<file path="src/rtl/alu_writeback.sv">
// Registered ALU result stage: owns the architectural flags and writes 8-bit or 16-bit pair results to the register file.
// Optional forwarding ports are compiled in with `define ALU_WB_FWD_EN.
module alu_writeback #(
   parameter int DATA_W  = 8,
   parameter int FLAGS_W = 4,
   parameter int IDX_W   = 4
) (
   input  logic               clk,
   input  logic               rst_n,
   input  logic               in_valid,
   output logic               in_ready,
   input  logic [DATA_W-1:0]  in_lo,
   input  logic [DATA_W-1:0]  in_hi,
   input  logic [FLAGS_W-1:0] in_flags,
   input  logic [IDX_W-1:0]   in_dest,
   input  logic               in_pair,
   input  logic               in_wr_data,
   input  logic               in_wr_flags,
   input  logic               flags_wr_en,
   input  logic [FLAGS_W-1:0] flags_wr_data,
   output logic [FLAGS_W-1:0] flags_q,
   output logic               rf_we,
   output logic [IDX_W-1:0]   rf_idx,
   output logic [DATA_W-1:0]  rf_data,
   output logic               busy
`ifdef ALU_WB_FWD_EN
   ,
   output logic               fwd_valid,
   output logic [IDX_W-1:0]   fwd_idx,
   output logic [DATA_W-1:0]  fwd_data
`endif
);

   typedef enum logic [1:0] {
      IDLE,
      WR_LO,
      WR_HI
   } state_t;

   state_t             state_q;
   logic [DATA_W-1:0]  hi_q;
   logic [IDX_W-1:0]   dest_q;
   logic               pair_q;
   logic               wr_q;
   logic               accept;

   always_comb begin
      in_ready = (state_q == IDLE) || (state_q == WR_HI) || ((state_q == WR_LO) && !pair_q);
      busy     = (state_q != IDLE);
      accept   = in_valid && in_ready;
   end

   // The low half goes straight into rf_data on accept, so rf_data doubles as the lo holding register.
   always_ff @(posedge clk or negedge rst_n) begin
      if (!rst_n) begin
         state_q <= IDLE;
         hi_q    <= '0;
         dest_q  <= '0;
         pair_q  <= 1'b0;
         wr_q    <= 1'b0;
         flags_q <= '0;
         rf_we   <= 1'b0;
         rf_idx  <= '0;
         rf_data <= '0;
      end else begin
         if (accept && in_wr_flags) begin
            flags_q <= in_flags;
         end else if (flags_wr_en) begin
            flags_q <= flags_wr_data;
         end

         if (accept) begin
            state_q <= WR_LO;
            hi_q    <= in_hi;
            dest_q  <= in_dest;
            pair_q  <= in_pair;
            wr_q    <= in_wr_data;
            rf_we   <= in_wr_data;
            rf_idx  <= in_dest;
            rf_data <= in_lo;
         end else if ((state_q == WR_LO) && pair_q) begin
            state_q <= WR_HI;
            rf_we   <= wr_q;
            rf_idx  <= dest_q + 1'b1;
            rf_data <= hi_q;
         end else begin
            state_q <= IDLE;
            rf_we   <= 1'b0;
         end
      end
   end

`ifdef ALU_WB_FWD_EN
   always_comb begin
      fwd_valid = rf_we;
      fwd_idx   = rf_idx;
      fwd_data  = rf_data;
   end
`endif

endmodule
</file>
<file path="config.mk">
export PLATFORM = ihp-sg13g2
export DESIGN_NAME = alu_writeback
export DESIGN_NICKNAME = d
export VERILOG_FILES = /design/src/rtl/alu_writeback.sv
export SDC_FILE = /design/constraint.sdc
export NUM_CORES = 1
export LEC_CHECK = 0
export BUFFER_PORTS_ARGS = -buffer_cell sg13g2_buf_4
export CAP_MARGIN = 5
export CORE_MARGIN = 35
export CORE_UTILIZATION = 30
export CTS_CLUSTER_SIZE = 8
export DETAILED_ROUTE_END_ITERATION = 10
export GPL_TIMING_DRIVEN = 0
export PLACE_DENSITY = 0.64
export SLEW_MARGIN = 40
export SYNTH_ARGS = -nofsm -noshare
export SYNTH_HDL_FRONTEND = slang
export SYNTH_SLANG_ARGS = --single-unit
</file>
<file path="constraint.sdc">
create_clock -name clk -period 1.27 [get_ports clk]
set_clock_uncertainty 0.2 [all_clocks]
set_input_delay 0.127 -clock clk [delete_from_list [all_inputs] [get_ports clk]]
set_output_delay 0.127 -clock clk [all_outputs]
set_load 0.05 [all_outputs]
</file>
==> results of run 1 <==
## how the worst max path moves through the flow
stage / from / cells past startpoint / slack, ps / end
CTS: pair_q$_DFFE_PN0P_ / 6 / 0.4 / hi_q[5]$_DFFE_PN0P_
detailed placement: state_q[1]$_DFF_PN0_ / 6 / -80 / hi_q[6]$_DFFE_PN0P_
global route: state_q[1]$_DFF_PN0_ / 6 / 4 / rf_data[6]$_DFFE_PN0P_
global placement: state_q[1]$_DFF_PN0_ / 5 / 130 / rf_data[6]$_DFFE_PN0P_
floorplan: state_q[1]$_DFF_PN0_ / 5 / -150 / dest_q[2]$_DFFE_PN0P_
finish: state_q[1]$_DFF_PN0_ / 6 / 60 / rf_data[3]$_DFFE_PN0P_
## power by group
part           internal [mW]  switching (mW)  total (mW)
clock network          0.276           0.262       0.538
logic                  0.466           0.441       0.906
registers               1.67          0.0892        1.76
total                   2.41           0.792        3.20
## logic make-up (layout without fill, tap and decap cells)
group / Yosys count / in the layout / share of synthesized area, %
simple gates: 14 / 14 / 4.42
xor+xnor: 3 / 3 / 1.63
compound gates: 10 / 10 / 3.47
mux: 38 / 38 / 25.9
flops: 33 / 33 / 60.6
buf+inv: 8 / 118 / 4.01
## registers in the layout, summed over array words and instances (netlist names)
| register | flops |
|---|---|
| hi_q | 8 |
| rf_data | 8 |
| dest_q | 4 |
| flags_q | 4 |
| rf_idx | 4 |
| state_q | 2 |
| pair_q | 1 |
| rf_we | 1 |
| wr_q | 1 |
## cells in the mapped netlist (all sizes together)
cell	n	area (µm²)
xnor2	3	43.5
nand3b	1	12.7
buf	5	85.3
mux2	38	689
dfrbpq	33	1620
a22oi	1	10.8
or2	1	9.07
inv	3	21.8
o21ai	7	63.5
a21oi	2	18.1
nor2	4	29.0
nand3	1	9.07
nand2	7	58.1
## final cells by class
| cell class | count | area, µm² |
|---|---|---|
| Fill cell | 475 | 4350 |
| Timing Repair Buffer | 94 | 1340 |
| Clock buffer | 9 | 131 |
| Sequential cell | 33 | 1620 |
| Clock inverter | 7 | 38.1 |
| Buffer | 5 | 90.7 |
| Inverter | 3 | 21.8 |
| Multi-Input combinational cell | 65 | 951 |
## cell usage in the layout (no fill, tap or decap), types with 4 or more instances in the layout
cell	n
dfrbpq_1	33
o21ai_1	7
buf_1	9
nand2_2	4
inv_1	9
mux2_1	38
dlygate4sd3_1	28
nor2_1	4
buf_4	67
## critical path, stage by stage (launching register included)
cell and delay, ps:
dfrbpq_1 200, nand3b_1 90, buf_4 120, buf_4 110
buf_4 110, mux2_1 160, mux2_1 110
## routing by layer
metal | vias up | global-route usage (%) | part of all wire, %
Metal1 | 616 | - | -
Metal3 | 12 | 5.38 | 42
Metal4 | 0 | 0 | 0.49
Metal5 | - | 0 | 0
Metal2 | 573 | 9.39 | 57
## stage by stage
step	power, mW	utilization [%]	worst slack [ps]	instance area [µm²]	instances
2_1_floorplan	2.27	-	-147	2670	106
3_3_place_gp	2.59	40.3	133	3440	159
3_5_place_dp	2.62	41.1	-83.1	3510	168
4_1_cts	3.22	48.5	0.412	4140	212
5_1_grt	3.33	49.1	3.62	4190	216
6_report	3.20	49.1	57.4	4190	216
## timing repair
item	4_1_cts	5_1_grt
hold buffers	28	0
gates resized for setup	3	4
pin swaps	0	2
endpoints found under the hold margin	31	0
setup buffers	0	4
setup endpoints to repair	12	20
==> impl_metrics.csv, run 1 <==
group,metric,value,unit
status,status,"finished clean",
cells_and_area,nNetsFinal,246,
min_path,min_from,"flags_wr_data[0]",
sta,rsz0062_at_grt,"no",
grt,grt_overflow_total,0,
route,drt_first_pass_iters,4,
yosys,yosysWarningCount,1,
sta,final-hold-violation-count,0,
clock_tree,clk_latency,220,ps
clock_tree,cts_sinks,33,
placed_design,io_buffers,53,
route,metal3_length,3.03,mm
grt,grt_pass1_wl,10.1,mm
route,wl_metal2,4.11,mm
placed_design,dp_hpwl,5.53,mm
setup_path,critPathMaxFanout,8,
min_path,holdPathStages,3,
yosys,ys_seq_area_share,60.6,%
power,power_leakage,311,nW
sta,fin_crit,1210,ps
die,io_pins,54,
die,core_area,0.00853,mm²
yosys,avgSynthCellArea,25.2,µm²
clock_tree,cts_buffers,9,
clock_tree,htreeDepth,3,
route,drcViolationCount,0,
die,dieArea,0.0270,mm²
sta,tightestPinTransition,243,ps
clock_tree,cts_buffer_depth,2,
grt,grt_pass1_vias,1267,
die,die_h,164,µm
yosys,synthCells,106,
clock_tree,root_buffer,"buf_4",
setup_path,reg2reg_depth,6,
cells_and_area,area_growth,57.0,%
route,ant_nets,0,
grt,grt_max_degree,9,
sta,finalSetupTns,0,ps
setup_path,crit_arrival,1120,ps
die,tap_cells,0,
die,start_util,31.2,%
setup_path,critPathKind,"reg2reg",
sta,finalCritPeriodShare,95.5,%
clock_tree,cts_tree,"built",
grt,antenna_found_initial,0,
yosys,synth_nets,141,
placed_design,gp_congestion,0.553,
route,via_count,1201,
yosys,syn_area,0.00267,mm²
setup_path,start_kind,"register",
yosys,synthDistinctLibCells,17,
sta,final_max_slew_viol_count,0,
setup_path,r2r_start,"state_q[1]$_DFF_PN0_",
setup_path,endpoint_kind,"register",
die,die_w,164,µm
route,metal4_length,35,µm
cells_and_area,layout-drive-gt1-share,35.2,%
sta,whs,7.85,ps
setup_path,reg2reg_slack,60,ps
sta,fmax,825,MHz
route,drt-initial-drc-count,61,
power,power-per-cell-area,765,mW/mm²
min_path,hold_class,"in2reg",
run,cap_violations,0,
route,post_drt_via_cell_ratio,5.56,
yosys,synth-seq-cells,33,
die,std_cell_rows,24,
route,wl,7.17,mm
setup_path,worstPathRequired,1180,ps
cells_and_area,diodes,0,
sta,max_slew_margin,90.3,%
grt,track_usage,3.58,%
min_path,hold-path-endpoint,"flags_q[0]$_DFFE_PN0P_",
setup_path,r2r_end,"rf_data[3]$_DFFE_PN0P_",
power,peakVddDrop,0.00338,V
clock_tree,path_clk_slew,40,ps
sta,drv_fanout,0,
route,post_drt_wl_per_cell,33.2,µm
sta,setup_viol,0,
Power figures use the tool's default switching activity.
==> inputs of run 2 (changes only) <==
ABC_AREA = 1   (was unset)
PLACE_DENSITY = 0.63   (was 0.64)
==> impl_metrics.csv, run 2 <==
group,metric,value,unit
route,wl_metal2,4.31,mm
clock_tree,cts_buffers,9,
grt,grt_overflow_total,0,
clock_tree,clk_latency,220,ps
die,io_pins,54,
yosys,synth_top_area_share,56.3,%
power,clkPwrFrac,14.9,%
setup_path,start_kind,"input port",
route,wl,7.72,mm
cells_and_area,layout-drive-gt1-share,35.5,%
yosys,synth_nets,194,
placed_design,gp_congestion,0.502,
die,tap_cells,0,
sta,fmax,798,MHz
cells_and_area,diodes,0,
yosys,synthXorXnorAreaFrac,1.01,%
power,peakVddDrop,0.00614,V
setup_path,endpoint_kind,"register",
route,post_drt_via_cell_ratio,5.29,
yosys,synth_comb_area_leader,"simple AND/OR/NAND/NOR gates",
power,pwr-share-comb,32.4,%
yosys,synthDistinctLibCells,20,
yosys,synth_commonest_cells,"42 x nand2_1, 33 x dfrbpq_1, 20 x nand3_1",
die,std_cell_rows,25,
yosys,synthCells,159,
die,start_util,31.2,%
sta,drv_fanout,0,
min_path,hold_class,"in2reg",
die,die_w,168,µm
cells_and_area,nNetsFinal,306,
placed_design,dp_hpwl,5.56,mm
sta,tightestPinTransition,251,ps
sta,max_slew_margin,90.0,%
sta,setup_viol,0,
power,pwr-share-seq,52.6,%
yosys,synth.area.top_cells,"dfrbpq_1 56%, nand2_1 11%, nand2_2 6.4%",
yosys,avgSynthCellArea,18.1,µm²
sta,final_max_slew_viol_count,0,
route,drt-initial-drc-count,51,
yosys,yosysWarningCount,1,
grt,grt_max_degree,9,
power,power-per-cell-area,793,mW/mm²
cells_and_area,final_cells,276,
run,cap_violations,0,
grt,track_usage,3.77,%
route,drcViolationCount,0,
route,ant_nets,0,
status,status,"finished clean",
setup_path,cp_slowest_cell,"dlygate4sd3_1",
yosys,synth_mux_area_share,5.69,%
setup_path,crit_path_max_incr_delay,390,ps
setup_path,crit_chain,"dlygate4sd3_1 -> buf_4 -> nand2_1 -> dlygate4sd3_1 -> nand2_1 -> nand2_1 -> nand2_1",
sta,whs,54.5,ps
setup_path,crit_arrival,1160,ps
clock_tree,cts_tree,"built",
yosys,ys.flop_type,"dfrbpq_1",
grt,grt_pass1_wl,11.4,mm
setup_path,critical-path-top-delay-family,"buffers and inverters",
clock_tree,root_buffer,"buf_4",
power,p_switching,1.00,mW
route,via_count,1459,
grt,grt_pass1_vias,1574,
yosys,synth-compound-area-share,2.34,%
placed_design,io_buffers,53,
setup_path,critPathMaxFanout,5,
sta,finalCritPeriodShare,98.6,%
power,switching_share,27.9,%
placed_design,post-place-ws,-293,ps
cells_and_area,area_growth,57.8,%
placed_design,dp.cells,223,
die,die_h,168,µm
route,metal3_length,3.30,mm
route,post_drt_wl_per_cell,28.0,µm
route,metal4_length,116,µm
clock_tree,path_clk_slew,40,ps
cells_and_area,top_regs,"hi_q (8), rf_data (8)",
yosys,synth-seq-cells,33,
clock_tree,cts_sinks,33,
yosys,syn_area,0.00287,mm²
yosys,synth.most_common_cell,"nand2_1",
setup_path,critPathKind,"in2reg",
cells_and_area,n_fill_cell,522,
sta,fin_crit,1250,ps
clock_tree,htreeDepth,3,
power,power_leakage,335,nW
yosys,ys_seq_area_share,56.3,%
cells_and_area,layout_commonest_cell,"buf_4",
die,core_area,0.00921,mm²
die,dieArea,0.0282,mm²
setup_path,path_buf_inv,3,
cells_and_area,final_cell_mix,"64 x buf_4, 42 x nand2_1, 36 x dlygate4sd3_1",
sta,rsz0062_at_grt,"no",
sta,final-hold-violation-count,0,
setup_path,worstPathRequired,1180,ps
power,p_int,2.59,mW
route,drt_first_pass_iters,4,
grt,antenna_found_initial,0,
clock_tree,cts_buffer_depth,2,
sta,postLayoutSetupSlackWorst,17.5,ps
setup_path,path_common_cell,"nand2_1",
yosys,synth-simple-area-share,28.2,%
yosys,synth_largest_area_cell,"dfrbpq_1",
## run 2: cell types whose count changed after synthesis, moves of 2 or more
| cell | delta |
|---|---|
| nand2_2 | +15 |
| nand2b_1 | +5 |
| nand2_1 | +37 |
| mux2_1 | -29 |
| nor2_2 | +2 |
| xnor2_1 | -2 |
| nor2_1 | -2 |
| o21ai_1 | -2 |
| buf_8 | +3 |
| nand3_1 | +19 |
| nor2b_2 | +3 |
| inv_1 | +6 |
## run 2: layer usage
layer,track usage [%],up-vias,share of wire (%)
Metal5,0,-,0
Metal4,0,0,1.5
Metal3,5.96,24,43
Metal2,9.49,671,56
Metal1,-,764,-
## run 2: cell type report
type | count | area [µm²] | share of cell area, %
Buffer | 7 | 142 | 3.12
Inverter | 8 | 43.5 | 0.961
Timing Repair Buffer | 101 | 1490 | 32.8
Clock inverter | 7 | 38.1 | 0.841
Clock buffer | 9 | 131 | 2.88
Sequential cell | 33 | 1620 | 35.7
Multi-Input combinational cell | 111 | 1070 | 23.6
## run 2: worst min-delay path, delay by kind of cell
family,cells,cell delay [ps]
AOI/OAI and AO/OA,1,50
buffers and inverters,2,140
and+or+nand+nor,2,130
## run 2: path summary, 6_finish.rpt
| kind | start | to | slack (ps) | cells after the start |
|---|---|---|---|---|
| max | flags_wr_en | flags_q[3]$_DFFE_PN0P_ | 20 | 7 |
| min | in_valid | dest_q[2]$_DFFE_PN0P_ | 50 | 5 |
| max reg2reg | pair_q$_DFFE_PN0P_ | rf_idx[3]$_DFFE_PN0P_ | 60 | 7 |
| min reg2reg | flags_q[0]$_DFFE_PN0P_ | flags_q[0]$_DFFE_PN0P_ | 100 | 2 |
| max in group asynchronous | rst_n | dest_q[0]$_DFFE_PN0P_ | 460 | 3 |
| min in group asynchronous | rst_n | flags_q[0]$_DFFE_PN0P_ | 80 | 2 |
## run 2: cell families after synthesis
family | after synthesis
AOI/OAI and AO/OA | 7
muxes | 9
DFF | 33
xor gates and xnor gates | 2
buffers and inverters | 15
and+or+nand+nor | 93
## run 2: power groups by stage
stage	Clock [mW]	Combinational [mW]	Sequential, mW
floorplan	0	0.392	2.15
global placement	0	1.05	1.90
detailed placement	0	1.08	1.90
CTS	0.555	1.18	1.89
global route	0.599	1.25	1.91
finish	0.536	1.17	1.89
## run 2: metrics by stage
stage | power [mW] | util (%) | setup TNS [ps] | cell area (µm²)
floorplan | 2.55 | - | 0 | 2870
global placement | 2.95 | 39.5 | 0 | 3640
detailed placement | 2.98 | 40.4 | -3460 | 3720
CTS | 3.62 | 49.0 | 0 | 4510
global route | 3.76 | 49.2 | 0 | 4530
finish | 3.59 | 49.2 | 0 | 4530
## run 2: repair_timing
action / in CTS / in global routing
resized for setup: 7 / 5
hold buffers: 36 / 0
endpoints found under the hold margin: 31 / 0
endpoints found under the setup margin: 22 / 15
pin swaps: 0 / 0
setup buffers: 1 / 0
